==> config.mk <==
export PLATFORM = asap7
export DESIGN_NAME = alu_arbiter
export DESIGN_NICKNAME = d
export VERILOG_FILES = /design/src/rtl/opcodes_pkg.sv /design/src/rtl/alu_arb_pick.sv /design/src/rtl/alu_arbiter.sv
export SDC_FILE = /design/constraint.sdc
export NUM_CORES = 1
export LEC_CHECK = 0
export BUFFER_PORTS_ARGS = -buffer_cell BUFx3_ASAP7_75t_R
export CAP_MARGIN = 25
export CORE_ASPECT_RATIO = 0.9
export CORE_MARGIN = 1.2
export CORE_UTILIZATION = 48
export CORNER = TC
export CTS_BUF_LIST = BUFx8_ASAP7_75t_R
export DETAILED_ROUTE_END_ITERATION = 10
export PLACE_DENSITY = 0.84
export SYNTH_ARGS = -nofsm -noshare
export SYNTH_HDL_FRONTEND = slang
export SYNTH_SLANG_ARGS = --single-unit
==> constraint.sdc <==
# times in ps, capacitances in fF
create_clock -name clk -period 280 [get_ports clk]
set_input_delay 42 -clock clk [delete_from_list [all_inputs] [get_ports clk]]
set_output_delay 42 -clock clk [all_outputs]
set_load 2 [all_outputs]
==> src/rtl/opcodes_pkg.sv <==
// -----------------------------------------------------------------------------
// opcodes
// Shared types for the ALU arbiter slice: the register and instruction types
// handed to the ALU, the arbiter state encoding, and the upper bound on the
// number of requesters sharing one ALU.
// -----------------------------------------------------------------------------
package opcodes;

   localparam int ALU_ARB_MAX_REQ = 4;
   localparam int XLEN            = 32;

   typedef logic [XLEN-1:0] register_t;

   // ALU operation selector. AUIPC adds op1 (already-shifted upper
   // immediate) to the PC. LUI passes op1 through.
   typedef enum logic [3:0] {
      M_ADD   = 4'd0,
      M_SUB   = 4'd1,
      M_AND   = 4'd2,
      M_OR    = 4'd3,
      M_XOR   = 4'd4,
      M_SLL   = 4'd5,
      M_AUIPC = 4'd6,
      M_LUI   = 4'd7
   } instruction_t;

   typedef enum logic [1:0] {
      IDLE  = 2'd0,
      ISSUE = 2'd1,
      WAIT  = 2'd2,
      RESP  = 2'd3
   } alu_arb_state_t;

endpackage

==> src/rtl/alu_arb_pick.sv <==
// -----------------------------------------------------------------------------
// alu_arb_pick
// Combinational requester selection. It scans the valid vector starting at
// 'pointer' and wrapping modulo NUM_REQ. It returns a one-hot grant and the
// index of the winner. A pointer tied to zero gives fixed lowest-index priority.
//
// Ports:
//   valid   [NUM_REQ-1:0]  requesters asking for the ALU
//   pointer [ID_W-1:0]     index the search starts from
//   grant   [NUM_REQ-1:0]  one-hot winner, all-zero when nothing is valid
//   id      [ID_W-1:0]     index of the winner, zero when nothing is valid
// -----------------------------------------------------------------------------
module alu_arb_pick
   import opcodes::*;
#(
   parameter int NUM_REQ = 2,
   parameter int ID_W    = $clog2(NUM_REQ)
)
(
   input  logic [NUM_REQ-1:0] valid,
   input  logic [ID_W-1:0]    pointer,
   output logic [NUM_REQ-1:0] grant,
   output logic [ID_W-1:0]    id
);

   logic            found;
   logic [ID_W-1:0] idx;

   // Walk the requesters in priority order: pointer, pointer+1, ... wrapping
   // around. Take the first valid one. Only the valid vector and the pointer
   // feed this search, so the payload never influences who wins.
   always_comb begin
      grant = '0;
      id    = '0;
      found = 1'b0;
      idx   = '0;
      for (int k = 0; k < NUM_REQ; k++) begin
         idx = ID_W'((int'(pointer) + k) % NUM_REQ);
         if (!found && valid[idx]) begin
            grant = NUM_REQ'(1) << idx;
            id    = idx;
            found = 1'b1;
         end
      end
   end

endmodule

==> src/rtl/alu_arbiter.sv <==
// -----------------------------------------------------------------------------
// alu_arbiter
// Shares one externally instantiated, registered-result ALU between NUM_REQ
// requesters. Only one operation is outstanding at a time. The sequence is
// IDLE (accept), ISSUE (alu_enable pulse), WAIT (capture result), then
// RESP (hold the response until rsp_ready).
//
// Configuration macro ALU_ARB_RR_EN:
//   defined   -> round-robin. A pointer moves to winner+1 on every accept.
//   undefined -> fixed priority. The lowest index wins and there is no pointer
//                register.
//
// Ports:
//   clk, rst                       clock, synchronous active-low reset
//   req_valid/req_ready            per-requester handshake
//   req_instr/op1/op2/pc           per-requester payload
//   alu_rst                        active-high ALU reset (~rst)
//   alu_enable                     one-cycle evaluate strobe
//   alu_instr/op1/op2/pc           captured operation, held ISSUE..RESP
//   alu_result                     ALU result, valid the cycle after enable
//   rsp_valid/rsp_ready            response handshake
//   rsp_id, rsp_result             owner and value of the response
// -----------------------------------------------------------------------------
module alu_arbiter
   import opcodes::*;
#(
   parameter int NUM_REQ = 2,
   parameter int ID_W    = $clog2(NUM_REQ)
)
(
   input  logic               clk,
   input  logic               rst,
   input  logic [NUM_REQ-1:0] req_valid,
   output logic [NUM_REQ-1:0] req_ready,
   input  instruction_t       req_instr [NUM_REQ],
   input  register_t          req_op1   [NUM_REQ],
   input  register_t          req_op2   [NUM_REQ],
   input  register_t          req_pc    [NUM_REQ],
   output logic               alu_rst,
   output logic               alu_enable,
   output instruction_t       alu_instr,
   output register_t          alu_op1,
   output register_t          alu_op2,
   output register_t          alu_pc,
   input  register_t          alu_result,
   output logic               rsp_valid,
   input  logic               rsp_ready,
   output logic [ID_W-1:0]    rsp_id,
   output register_t          rsp_result
);

   alu_arb_state_t     state;
   logic [ID_W-1:0]    pointer;
   logic [ID_W-1:0]    pick_id;
   logic [ID_W-1:0]    win_id;
   logic [NUM_REQ-1:0] grant;
   logic               accept;

`ifdef ALU_ARB_RR_EN
   // Round-robin pointer. After each accept the requester just served moves
   // to the lowest priority. Reset returns the search start to requester 0.
   always_ff @(posedge clk) begin
      if (!rst) begin
         pointer <= '0;
      end else if (accept) begin
         pointer <= ID_W'((int'(pick_id) + 1) % NUM_REQ);
      end
   end
`else
   assign pointer = '0;
`endif

   alu_arb_pick #(
      .NUM_REQ (NUM_REQ),
      .ID_W    (ID_W)
   ) u_pick (
      .valid   (req_valid),
      .pointer (pointer),
      .grant   (grant),
      .id      (pick_id)
   );

   // Grants are offered only in IDLE and only while out of reset. Gating on
   // rst stops a request from being taken in the same cycle that reset is
   // forcing the FSM back to IDLE.
   assign req_ready  = (rst && state == IDLE) ? grant : '0;
   assign accept     = |(req_valid & req_ready);
   assign alu_rst    = ~rst;
   assign alu_enable = (state == ISSUE);
   assign rsp_valid  = (state == RESP);

   // Operation sequencer. Each state after IDLE lasts exactly one cycle,
   // except RESP, which waits for the consumer. Reset drops any
   // in-flight operation without producing a response.
   always_ff @(posedge clk) begin
      if (!rst) begin
         state <= IDLE;
      end else begin
         case (state)
            IDLE:    if (accept)    state <= ISSUE;
            ISSUE:                  state <= WAIT;
            WAIT:                   state <= RESP;
            RESP:    if (rsp_ready) state <= IDLE;
            default:                state <= IDLE;
         endcase
      end
   end

   // Payload and response registers. The operation is latched at accept, so
   // requesters may change their payload right afterwards. The ALU result
   // is latched in WAIT, which is the cycle after the enable pulse. That is
   // when the registered ALU output is valid. All of these hold until they
   // are overwritten by the next operation or cleared by reset.
   always_ff @(posedge clk) begin
      if (!rst) begin
         alu_instr  <= M_ADD;
         alu_op1    <= '0;
         alu_op2    <= '0;
         alu_pc     <= '0;
         win_id     <= '0;
         rsp_id     <= '0;
         rsp_result <= '0;
      end else begin
         if (accept) begin
            alu_instr <= req_instr[pick_id];
            alu_op1   <= req_op1[pick_id];
            alu_op2   <= req_op2[pick_id];
            alu_pc    <= req_pc[pick_id];
            win_id    <= pick_id;
         end
         if (state == WAIT) begin
            rsp_result <= alu_result;
            rsp_id     <= win_id;
         end
      end
   end

endmodule

* Yosys cells after proc, flatten, opt, wreduce, memory -nomap -nowiden *
Cells that the tools add are included.

operators by class
  $lt $le $gt $ge = 1
  eq/ne operators = 5
  multiplexer cells = 20
  bitwise logic cells = 3
  reduce and logical (&&, ||, !) cells = 6

operator list
  operator                                                                 count
  32-bit two-way mux                                                       9
  4-bit two-way mux                                                        3
  2-bit two-way mux                                                        4
  2-bit case mux with 4 select lines                                       1
  2-bit equality test, second input constant                               2
  1-bit two-way mux                                                        3
  2-bit AND                                                                1
  2-bit by 1-bit equality test with 1-bit output, second input constant    1
  2-bit greater-or-equal comparator, second input constant                 1
  1-bit logical AND                                                        2
  2-bit logical NOT                                                        1
  2-bit by 1-bit inequality test with 1-bit output, second input constant  1
  2-bit inequality test, second input constant                             1
  1-bit inverter with 2-bit output                                         1
  2-bit AND reduction                                                      1
  2-bit OR reduction                                                       1
  1-bit logical NOT                                                        1
  1-bit inverter                                                           1

word-level totals
  flip-flop bits (word level) = 136
  bits of input ports = 237
  logic and storage cells = 43

* Logic depth before layout (Yosys ltp) *
Gate-level depths: netlist of the first run.

  word-level depth = 9
  depth in mapped cells = 6

* Cells and area by module *
A second synthesis of the first run with hierarchy kept.

second synthesis, totals
  cells, all modules = 837
  area, all modules = 99.844 um2

by module, submodules not included
  module        times used  cells each  area an instance (um2)
  alu_arbiter   1           833         99.494
  alu_arb_pick  1           4           0.350

* Worst setup path before layout of the first run *
Ideal clock, no wire load.

  path type = reg-to-reg
  from = register state[1]
  to = register alu_instr[0]
  setup time = 20.5 ps
  arrival = 203.3 ps
  required time = 259.5 ps
  slack = 56.2 ps
  stages on the path, launching flop included = 6
  path buffers = 1
  period minus slack after synthesis = 223.8 ps
  cell sequence = DFFHQNx1 > NAND2x1 > NAND2x1 > OAI21x1 > BUFx2 > AO32x1

between the ends
  word-level cells in the longest chain between the ends = 5

RTL lines
  item                    RTL line            source
  from (decl)             alu_arbiter.sv:52   alu_arb_state_t state;
  from (signal assigned)  alu_arbiter.sv:97   state <= IDLE;
  from (signal assigned)  alu_arbiter.sv:100  IDLE: if (accept) state <= ISSUE;
  from (signal assigned)  alu_arbiter.sv:101  ISSUE: state <= WAIT;
  2-bit logical NOT       alu_arbiter.sv:86   assign req_ready = (rst && state == IDLE) ? grant : '0;
  1-bit logical AND       alu_arbiter.sv:86
  2-bit two-way mux       alu_arbiter.sv:86
  2-bit AND               alu_arbiter.sv:87   assign accept = |(req_valid & req_ready);
  2-bit OR reduction      alu_arbiter.sv:87
  to (signal assigned)    alu_arbiter.sv:125  alu_instr <= req_instr[pick_id];
  to (decl)               alu_arbiter.sv:41   output instruction_t alu_instr,

Every way passes these cells.
A chain may end at the register's enable or synchronous reset.

* Final worst setup path of the first run *
  from = register state[0]
  to = output port alu_enable

between the ends
  word-level cells in the longest chain between the ends = 1

RTL lines
  item                                            RTL line           source
  2-bit by 1-bit equality test with 1-bit output  alu_arbiter.sv:89  assign alu_enable = (state == ISSUE);
  to (decl)                                       alu_arbiter.sv:40  output logic alu_enable,

Every way passes these cells.

==> out/metrics.yaml, run 1 <==
sta:
  rsz0062_at_grt: "false"
  layout_min_cycle_time_ps: 269
  max-slew-margin-rel: 0.459
  finalHoldWorstSlack_ps: 4.19
  hold_violations: 0
  min_period_over_period: 0.961
  worst_pin_slew_ps: 173
  setup_tns_ps: 0
  fmax_ghz: 3.72
  finalSetupViolations: 0
  final_max_slew_viol_count: 0
  finalWorstSetupSlack_ps: 10.9
  skew_ps: 4.78
die:
  initial_core_util: 0.492
  core_area_um2: 182
  num_rows: 47
  dieHeight_um: 15.3
  die_area_um2: 257
  pin_count: 375
  die_w_um: 16.8
layout:
  drive_gt1_frac: 0.430
  multiInputGateArea_um2: 37.7
  syn_to_final_growth_pct: 41.2
  utilization: 0.695
  regArea_um2: 39.7
  diodes: 0
  fin_nets: 1310
  fillers: 988
  mostFrequentLayoutCell: "BUFx3"
  stdcell_count: 1179
  layout_common_cells: "384 x BUFx3, 138 x INVx1, 135 x DFFHQNx1"
detailed_routing:
  wl_m4_um: 521
  vias: 8551
  wirelength_mm: 2.78
  wirelength_m2_um: 809
  wl_m3_mm: 1.13
  firstDrtPassIters: 6
  drc: 0
  detail_route.iter0.violations: 328
  drtAntennaViolNets: 0
  routedWlPerCell_um: 2.36
  via_per_inst: 7.25
global_routing:
  grt_pass1_wl_mm: 4.09
  grt_use_total: 0.126
  grt_max_degree: 102
  grt_overflow: 0
  grt_pass1_vias: 7916
worst_setup_path:
  rr_startpoint: "state[0]"
  r2r_end: "alu_op1[17]"
  startpoint_type: "register"
  path_cells: "BUFx10 -> INVx1 -> AND2x2 -> BUFx3"
  reg2regPathDepth: 6
  path_max_fanout: 18
  r2r_slack_ps: 19
  critPathRequiredTime_ps: 238
  path_class: "register to primary output"
  cp-startpoint: "state[0]"
  cp-endpoint: "alu_enable"
  cp-end-kind: "primary output"
  cp_slowest_cell: "DFFHQNx1"
  max_stage_delay_ps: 70
  arrival_ps: 227
synthesis:
  netlist_instances: 736
  syn_area_um2: 89.3
  yosys_warnings: 1
  ys_seq_area_frac: 0.444
  synth.distinct_cells: 17
  syn_area_per_cell_um2: 0.121
  syn_nets: 973
  synth_seq_cells: 136
power_and_ir_drop:
  p_seq_frac: 0.425
  p_clk_frac: 0.290
  p_switching_mw: 0.472
  p_per_area_nw_per_um2: 12900
  p_comb_frac: 0.285
  intPower_mw: 1.16
  p_leak_nw: 122
  swShare: 0.290
  ir_drop_uv: 4880
placement:
  gp_congestion: 0.569
  place_ws_ps: 34.7
  hpwl_mm: 2.06
  io_buffers: 374
  dp_cells: 1140
run:
  cap_violations: 0
status:
  status: "complete, no violations"
clocking:
  path_clk_slew_ps: 17
  cts_tree: "done"
  cts_root_buf: "BUFx8"
  clk_latency_ps: 63
  cts.sinks: 136
  max-clock-path-buffers: 2
  htreeDepth: 4
  cts_buffers: 17
worst_hold_path:
  hp-class: "input pin to register"
==> final cells by class <==
cell class / instances / area share
clock inverters: 14 / 0.0116
repair buffers: 395 / 0.281
clock buffers: 17 / 0.0236
well taps: 94 / 0.0217
flip-flops and latches: 136 / 0.315
multi-input cells: 384 / 0.299
inverters: 139 / 0.0484
==> cell families (layout without fill, tap and decap cells) <==
family | Yosys count | after routing | synth area share
AND/OR/NAND/NOR | 111 | 112 | 0.110
AO/OA/AOI/OAI | 272 | 272 | 0.312
flip-flops | 136 | 136 | 0.444
buffers and inverters | 217 | 565 | 0.134
==> how the worst min path moves through the flow <==
| stage | from | end | slack, ps | cells past startpoint |
|---|---|---|---|---|
| finish | rsp_ready | state[1] | 4 | 3 |
| global route | rsp_ready | state[1] | 2 | 3 |
| CTS | rsp_ready | state[1] | 2 | 3 |
| detailed placement | rsp_ready | state[1] | 56 | 2 |
| global placement | rsp_ready | state[1] | 57 | 2 |
| floorplan | rsp_ready | state[1] | 39 | 1 |
==> power groups by stage <==
stage	logic, mW	clock network, mW	registers, mW
after floorplan	0.267	0	0.709
after global placement	0.453	0	0.710
after detailed placement	0.456	0	0.711
after CTS	0.461	0.476	0.692
after global routing	0.484	0.493	0.694
final	0.463	0.473	0.691
==> Yosys cell counts <==
cell	number	area, um^2
BUFx2	68	4.96
AND3x1	101	8.84
BUFx6f	1	0.146
AND3x4	1	0.204
NAND2x1	5	0.437
AOI21x1	2	0.233
AO32x1	100	11.7
OAI21x1	2	0.233
AO21x1	134	11.7
INVx1	137	5.99
INVx2	2	0.117
NOR2x1	1	0.0875
OR2x2	1	0.0875
BUFx3	9	0.787
AND2x2	2	0.175
DFFHQNx1	136	39.7
OA211x2	34	3.97
==> sequential cells by signal (all words and copies together), names as in the netlist <==
signal and cells:
alu_op1 32, alu_op2 32, alu_pc 32, rsp_result 32
alu_instr 4, state 2, rsp_id 1, win_id 1
==> per-stage QoR <==
stage	instance area (um^2)	power, mW
6_report	126	1.63
3_5_place_dp	121	1.17
2_1_floorplan	89.3	0.976
5_1_grt	126	1.67
4_1_cts	126	1.63
3_3_place_gp	121	1.16
==> routing by layer <==
metal	vias to the layer above	share of wire	global-route usage
M3	825	0.41	0.212
M7	-	0	0
M6	2	0	0
M5	4	0.11	0.0854
M2	4200	0.29	0.239
M4	235	0.19	0.0927
M1	3285	-	-
==> worst max-delay path, delay by kind of cell (launching register included) <==
| family | cells | cell delay [ps] |
|---|---|---|
| buffers and inverters | 3 | 72 |
| AND/OR/NAND/NOR | 1 | 21 |
| flip-flops | 1 | 70 |
==> repair_timing <==
action,CTS,global route
setup endpoints to repair,4,1
gates cloned,1,1
hold endpoints to repair,1,0
pin swaps,1,0
hold buffers,1,0
gates resized for setup,6,0
setup buffers,2,3
Note: power is estimated with default switching activity, not from simulation.
==> inputs of run 2 (changes only) <==
--- a/config.mk
+++ b/config.mk
@@ -9,11 +9,13 @@
 export CAP_MARGIN = 25
 export CORE_ASPECT_RATIO = 0.9
 export CORE_MARGIN = 1.2
-export CORE_UTILIZATION = 48
+export CORE_UTILIZATION = 49
 export CORNER = TC
 export CTS_BUF_LIST = BUFx8_ASAP7_75t_R
 export DETAILED_ROUTE_END_ITERATION = 10
-export PLACE_DENSITY = 0.84
+export PLACE_DENSITY = 0.83
 export SYNTH_ARGS = -nofsm -noshare
 export SYNTH_HDL_FRONTEND = slang
+export SYNTH_HIERARCHICAL = 1
+export SYNTH_MINIMUM_KEEP_SIZE = 0
 export SYNTH_SLANG_ARGS = --single-unit
==> run 2 against run 1 <==
  * Die area grew 8.1%
  * Sequential power shrank 3.2%
  * Largest power group unchanged
  * Area after synthesis grew 12%
  * Via count grew 3.7%
  * First-iteration DRC count shrank 40%
  * Setup slack gained 0.79 ps
  * Sequential cell count is the same
==> out/metrics.yaml, run 2 <==
status:
  status: "complete, no violations"
clocking:
  max-clock-path-buffers: 2
  cts_tree: "done"
  cts_root_buf: "BUFx8"
  clk_latency_ps: 62
  cts.sinks: 136
  path_clk_slew_ps: 16
  cts_buffers: 17
  htreeDepth: 4
sta:
  skew_ps: 3.44
  min_period_over_period: 0.958
  setup_tns_ps: 0
  layout_min_cycle_time_ps: 268
  worst_pin_slew_ps: 107
  finalSetupViolations: 0
  hold_violations: 0
  finalWorstSetupSlack_ps: 11.7
  final_max_slew_viol_count: 0
  max-slew-margin-rel: 0.666
  rsz0062_at_grt: "false"
  fmax_ghz: 3.73
die:
  die_area_um2: 278
  pin_count: 375
  die_w_um: 17.4
  dieHeight_um: 15.9
  initial_core_util: 0.505
  num_rows: 49
  core_area_um2: 198
placement:
  io_buffers: 374
  place_ws_ps: 16.4
  hpwl_mm: 2.14
  gp_congestion: 0.546
detailed_routing:
  wirelength_mm: 2.86
  via_per_inst: 6.93
  drc: 0
  vias: 8870
  routedWlPerCell_um: 2.24
  firstDrtPassIters: 4
  detail_route.iter0.violations: 197
  drtAntennaViolNets: 0
synthesis:
  synth.most_common_cell: "INVx1"
  yosys-top-cells-count: "137 x INVx1, 136 x DFFHQNx1, 134 x OA211x2, 122 x AO21x1, 101 x AND2x2"
  ys_seq_area_frac: 0.397
  syn_area_per_cell_um2: 0.119
  syn_area_um2: 99.8
  synth_top_cell_by_area: "DFFHQNx1"
  async_flop_share: 0
  yosys_warnings: 33
  synth.distinct_cells: 20
  ys_dominant_reg_cell: "DFFHQNx1"
  synth_area_leaders: "DFFHQNx1 40%, OA211x2 16%, AO21x1 11%"
  synth_top_area_frac: 0.397
  netlist_instances: 837
  synth_seq_cells: 136
layout:
  drive_gt1_frac: 0.629
  fin_nets: 1407
  fillers: 1069
  syn_to_final_growth_pct: 35.8
  diodes: 0
  layout_common_cells: "378 x BUFx3, 138 x INVx1, 136 x DFFHQNx1"
  mostFrequentLayoutCell: "BUFx3"
global_routing:
  grt_pass1_wl_mm: 4.32
  grt_overflow: 0
  grt_pass1_vias: 8431
  grt_use_total: 0.122
  grt_max_degree: 73
worst_hold_path:
  hp-class: "input pin to register"
  whs_endpoint: "state[1]"
  holdPathStages: 3
  min_from: "rsp_ready"
worst_setup_path:
  critPathRequiredTime_ps: 238
  cp-end-kind: "primary output"
  r2r_slack_ps: 34
  path_max_fanout: 34
  reg2regPathDepth: 5
  startpoint_type: "register"
  arrival_ps: 226
  path_class: "register to primary output"
  r2r_end: "alu_op2[8]"
  rr_startpoint: "state[0]"
run:
  cap_violations: 0
power_and_ir_drop:
  ir_drop_uv: 4100
  p_leak_nw: 148
  p_per_area_nw_per_um2: 11600
[run 2: changes by cell type after synthesis, sizes merged, moves of 2 or more]
cell   before  now
AO32      100    0
OAI21       2    0
NAND2       5    2
OR3         0   33
AND2        2  101
OA211      34  134
BUF        78   80
AND4        0    2
AND3      102    1
AO21      134  201
OA21        0    2
[run 2: final cells by class]
cell class	count	area (um^2)	area share
Inverter	138	6.07	0.0447
Clock buffer	18	3.15	0.0232
Clock inverter	13	1.01	0.00742
Tie cell	2	0.0875	0.000645
Sequential cell	136	39.7	0.293
Timing Repair Buffer	393	35.2	0.260
Tap cell	98	2.86	0.0211
Multi-Input combinational cell	482	47.5	0.350
[run 2: worst max-delay path: stages (launching register included)]
cell	delay (ps)
DFFHQNx1	54
INVx1	23
BUFx6f	34
AND2x2	29
BUFx3	18
[run 2: through the flow]
stage | cells | utilization | area [um^2] | hold WS, ps | total power [mW]
2_1_floorplan | 838 | - | 99.9 | 52.6 | 0.962
3_3_place_gp | 1247 | 0.663 | 131 | 68.1 | 1.13
3_5_place_dp | 1247 | 0.663 | 131 | 68.8 | 1.13
4_1_cts | 1280 | 0.685 | 136 | 1.38 | 1.58
5_1_grt | 1280 | 0.685 | 136 | 0.311 | 1.62
6_report | 1280 | 0.685 | 136 | 4.26 | 1.58
[run 2: per-layer routing]
metal,global-route usage,vias up,routed length (um)
M7,0,-,0
M6,0,0,0
M5,0.0699,0,297
M4,0.0768,243,426
M3,0.209,702,1180
M2,0.254,4444,961
M1,-,3481,-
[run 2: repair_timing]
item / 4_1_cts / 5_1_grt
setup buffers: 1 / 0
setup endpoints to repair: 2 / 0
hold buffers: 1 / 0
hold endpoints to repair: 1 / 0
gates resized for setup: 4 / 0
[run 2: worst max path at each step]
stage                             to    startpoint  slack (ps)  cells after the start
after global placement    alu_pc[29]  req_valid[0]          21                      7
after floorplan             state[0]  req_valid[0]          36                      8
final                     alu_enable      state[0]          12                      4
after global routing      alu_enable      state[0]           1                      4
after detailed placement  alu_pc[18]  req_valid[0]          16                      7
after CTS                  rsp_valid      state[1]          10                      3
[run 2: cells by family after synthesis]
logic type	share of synthesized area
flops	0.397
simple gates	0.124
compound gates	0.351
buf+inv	0.127
other cells	0.000438
[run 2: report_power, final]
part	switching, mW	internal [mW]
clock network	0.230	0.236
registers	0.0139	0.655
logic	0.197	0.245
==> inputs of run 3 (changes only) <==
--- a/config.mk
+++ b/config.mk
@@ -9,13 +9,12 @@
 export CAP_MARGIN = 25
 export CORE_ASPECT_RATIO = 0.9
 export CORE_MARGIN = 1.2
-export CORE_UTILIZATION = 49
+export CORE_UTILIZATION = 48
 export CORNER = TC
 export CTS_BUF_LIST = BUFx8_ASAP7_75t_R
 export DETAILED_ROUTE_END_ITERATION = 10
-export PLACE_DENSITY = 0.83
+export HOLD_SLACK_MARGIN = 6.0
+export PLACE_DENSITY = 0.84
 export SYNTH_ARGS = -nofsm -noshare
 export SYNTH_HDL_FRONTEND = slang
-export SYNTH_HIERARCHICAL = 1
-export SYNTH_MINIMUM_KEEP_SIZE = 0
 export SYNTH_SLANG_ARGS = --single-unit
==> run 3 against run 2 <==
  * Setup slack lost 1.4 ps
  * Non-clock buffer count grew 13
  * Die area shrank 7.5%
  * Largest power group unchanged
==> out/metrics.yaml, run 3 (synthesis gave the netlist of run 1 again) <==
worst_setup_path:
  path_class: "register to primary output"
  cp.buffers_inverters: 3
  cp-end-kind: "primary output"
  r2r_slack_ps: 20
  reg2regPathDepth: 6
  cp_top_family: "buffers and inverters"
  rr_startpoint: "state[0]"
  startpoint_type: "register"
  critPathRequiredTime_ps: 238
  max_stage_delay_ps: 70
  r2r_end: "alu_op2[1]"
  arrival_ps: 228
  path_cells: "BUFx10 -> INVx1 -> AND2x2 -> BUFx3"
  cp_slowest_cell: "DFFHQNx1"
  path_max_fanout: 18
layout:
  fin_nets: 1321
  drive_gt1_frac: 0.436
  layout_common_cells: "384 x BUFx3, 138 x INVx1, 135 x DFFHQNx1"
  mostFrequentLayoutCell: "BUFx3"
  diodes: 0
  syn_to_final_growth_pct: 42.1
placement:
  hpwl_mm: 2.06
  gp_congestion: 0.569
  io_buffers: 374
detailed_routing:
  drc: 0
  wirelength_mm: 2.79
  drtAntennaViolNets: 0
  vias: 8607
  wirelength_m2_um: 797
  wl_m3_mm: 1.14
  via_per_inst: 7.23
  wl_m4_um: 534
  routedWlPerCell_um: 2.35
  detail_route.iter0.violations: 315
  firstDrtPassIters: 4
clocking:
  htreeDepth: 4
  cts_buffers: 17
  max-clock-path-buffers: 2
  cts_tree: "done"
  clk_latency_ps: 63
  cts.sinks: 136
  cts_root_buf: "BUFx8"
  path_clk_slew_ps: 17
sta:
  final_max_slew_viol_count: 0
  max-slew-margin-rel: 0.474
  layout_min_cycle_time_ps: 270
  worst_pin_slew_ps: 168
  min_period_over_period: 0.963
  setup_tns_ps: 0
  skew_ps: 4.91
  rsz0062_at_grt: "false"
  finalSetupViolations: 0
  hold_violations: 0
  fmax_ghz: 3.71
die:
  die_area_um2: 257
  initial_core_util: 0.492
  dieHeight_um: 15.3
  die_w_um: 16.8
  core_area_um2: 182
  pin_count: 375
  num_rows: 47
worst_hold_path:
  whs_endpoint: "rsp_result[24]"
  holdPathStages: 2
  hp-class: "input pin to register"
  min_from: "alu_result[24]"
power_and_ir_drop:
  power_mw: 1.63
  p_clk_frac: 0.290
  swShare: 0.290
  p_per_area_nw_per_um2: 12800
  intPower_mw: 1.16
  p_leak_nw: 123
  p_switching_mw: 0.473
  p_seq_frac: 0.424
  p_comb_frac: 0.286
  ir_drop_uv: 4870
run:
  cap_violations: 0
global_routing:
  grt_pass1_vias: 7927
  grt_overflow: 0
  grt_max_degree: 102
  grt_use_total: 0.126
  grt_pass1_wl_mm: 4.09
status:
  status: "complete, no violations"
[run 3: changes by cell type in the layout (fill, tap and decap cells not counted), sizes merged, moves of 2 or more]
cell | previous run | this run
OAI21 | 0 | 2
AND2 | 101 | 2
AO21 | 201 | 134
AND3 | 1 | 103
NAND2 | 2 | 5
AO32 | 0 | 100
OA211 | 134 | 34
AND4 | 2 | 0
TIELO | 2 | 0
OA21 | 2 | 0
BUF | 411 | 423
OR3 | 33 | 0
[run 3: worst reg2reg max path, stage delays in order (launching register included)]
cell,delay (ps)
DFFHQNx1,70
BUFx3,30
NAND2x1,19
NAND2x1,21
OAI21x1,17
BUFx6f,39
AO32x1,49
[run 3: how the worst max path moves through the flow]
stage / from / end / slack [ps] / cells after the start
after global routing: state[0] / alu_enable / 2 / 4
final: state[0] / alu_enable / 10 / 4
after CTS: state[0] / alu_enable / 1 / 4
after floorplan: state[1] / alu_instr[0] / 56 / 5
after global placement: state[0] / rsp_result[4] / 35 / 4
after detailed placement: state[1] / alu_pc[30] / 35 / 5
[run 3: final cells by class]
| cell class | instances | area (um^2) |
|---|---|---|
| fillers | 983 | 54.7 |
| flip-flops and latches | 136 | 39.7 |
| multi-input cells | 384 | 37.7 |
| repair buffers | 406 | 36.2 |
| inverters | 139 | 6.11 |
| clock buffers | 17 | 2.97 |
| well taps | 94 | 2.74 |
| clock inverters | 14 | 1.46 |
[run 3: what timing repair did]
item / in CTS / in global routing
endpoints found under the setup margin: 4 / 1
setup buffers: 2 / 3
cloned: 1 / 1
resized for setup: 6 / 0
pin swaps: 1 / 0
hold buffers: 3 / 9
hold endpoints to repair: 2 / 9
[run 3: layer usage]
metal | share of wire | GRT usage
M7 | 0 | 0
M6 | 0 | 0
M5 | 0.11 | 0.0851
M4 | 0.19 | 0.0929
M3 | 0.41 | 0.212
M2 | 0.29 | 0.239
[run 3: through the flow]
step           setup slack (ps)  cell area (um^2)  hold WS (ps)  instances  utilization
3_5_place_dp               34.7               121          56.3       1140        0.666
4_1_cts                    1.15               126          6.65       1177        0.693
3_3_place_gp               34.7               121          56.8       1140        0.666
6_report                   10.4               127          8.43       1190        0.699
5_1_grt                    1.62               127          6.07       1190        0.699
2_1_floorplan              56.2              89.3          38.7        736            -
[run 3: power groups by stage]
stage / registers [mW] / logic, mW / clock network [mW]
4_1_cts: 0.692 / 0.462 / 0.476
2_1_floorplan: 0.709 / 0.267 / 0
3_5_place_dp: 0.711 / 0.456 / 0
6_report: 0.692 / 0.466 / 0.472
5_1_grt: 0.694 / 0.487 / 0.493
3_3_place_gp: 0.710 / 0.453 / 0
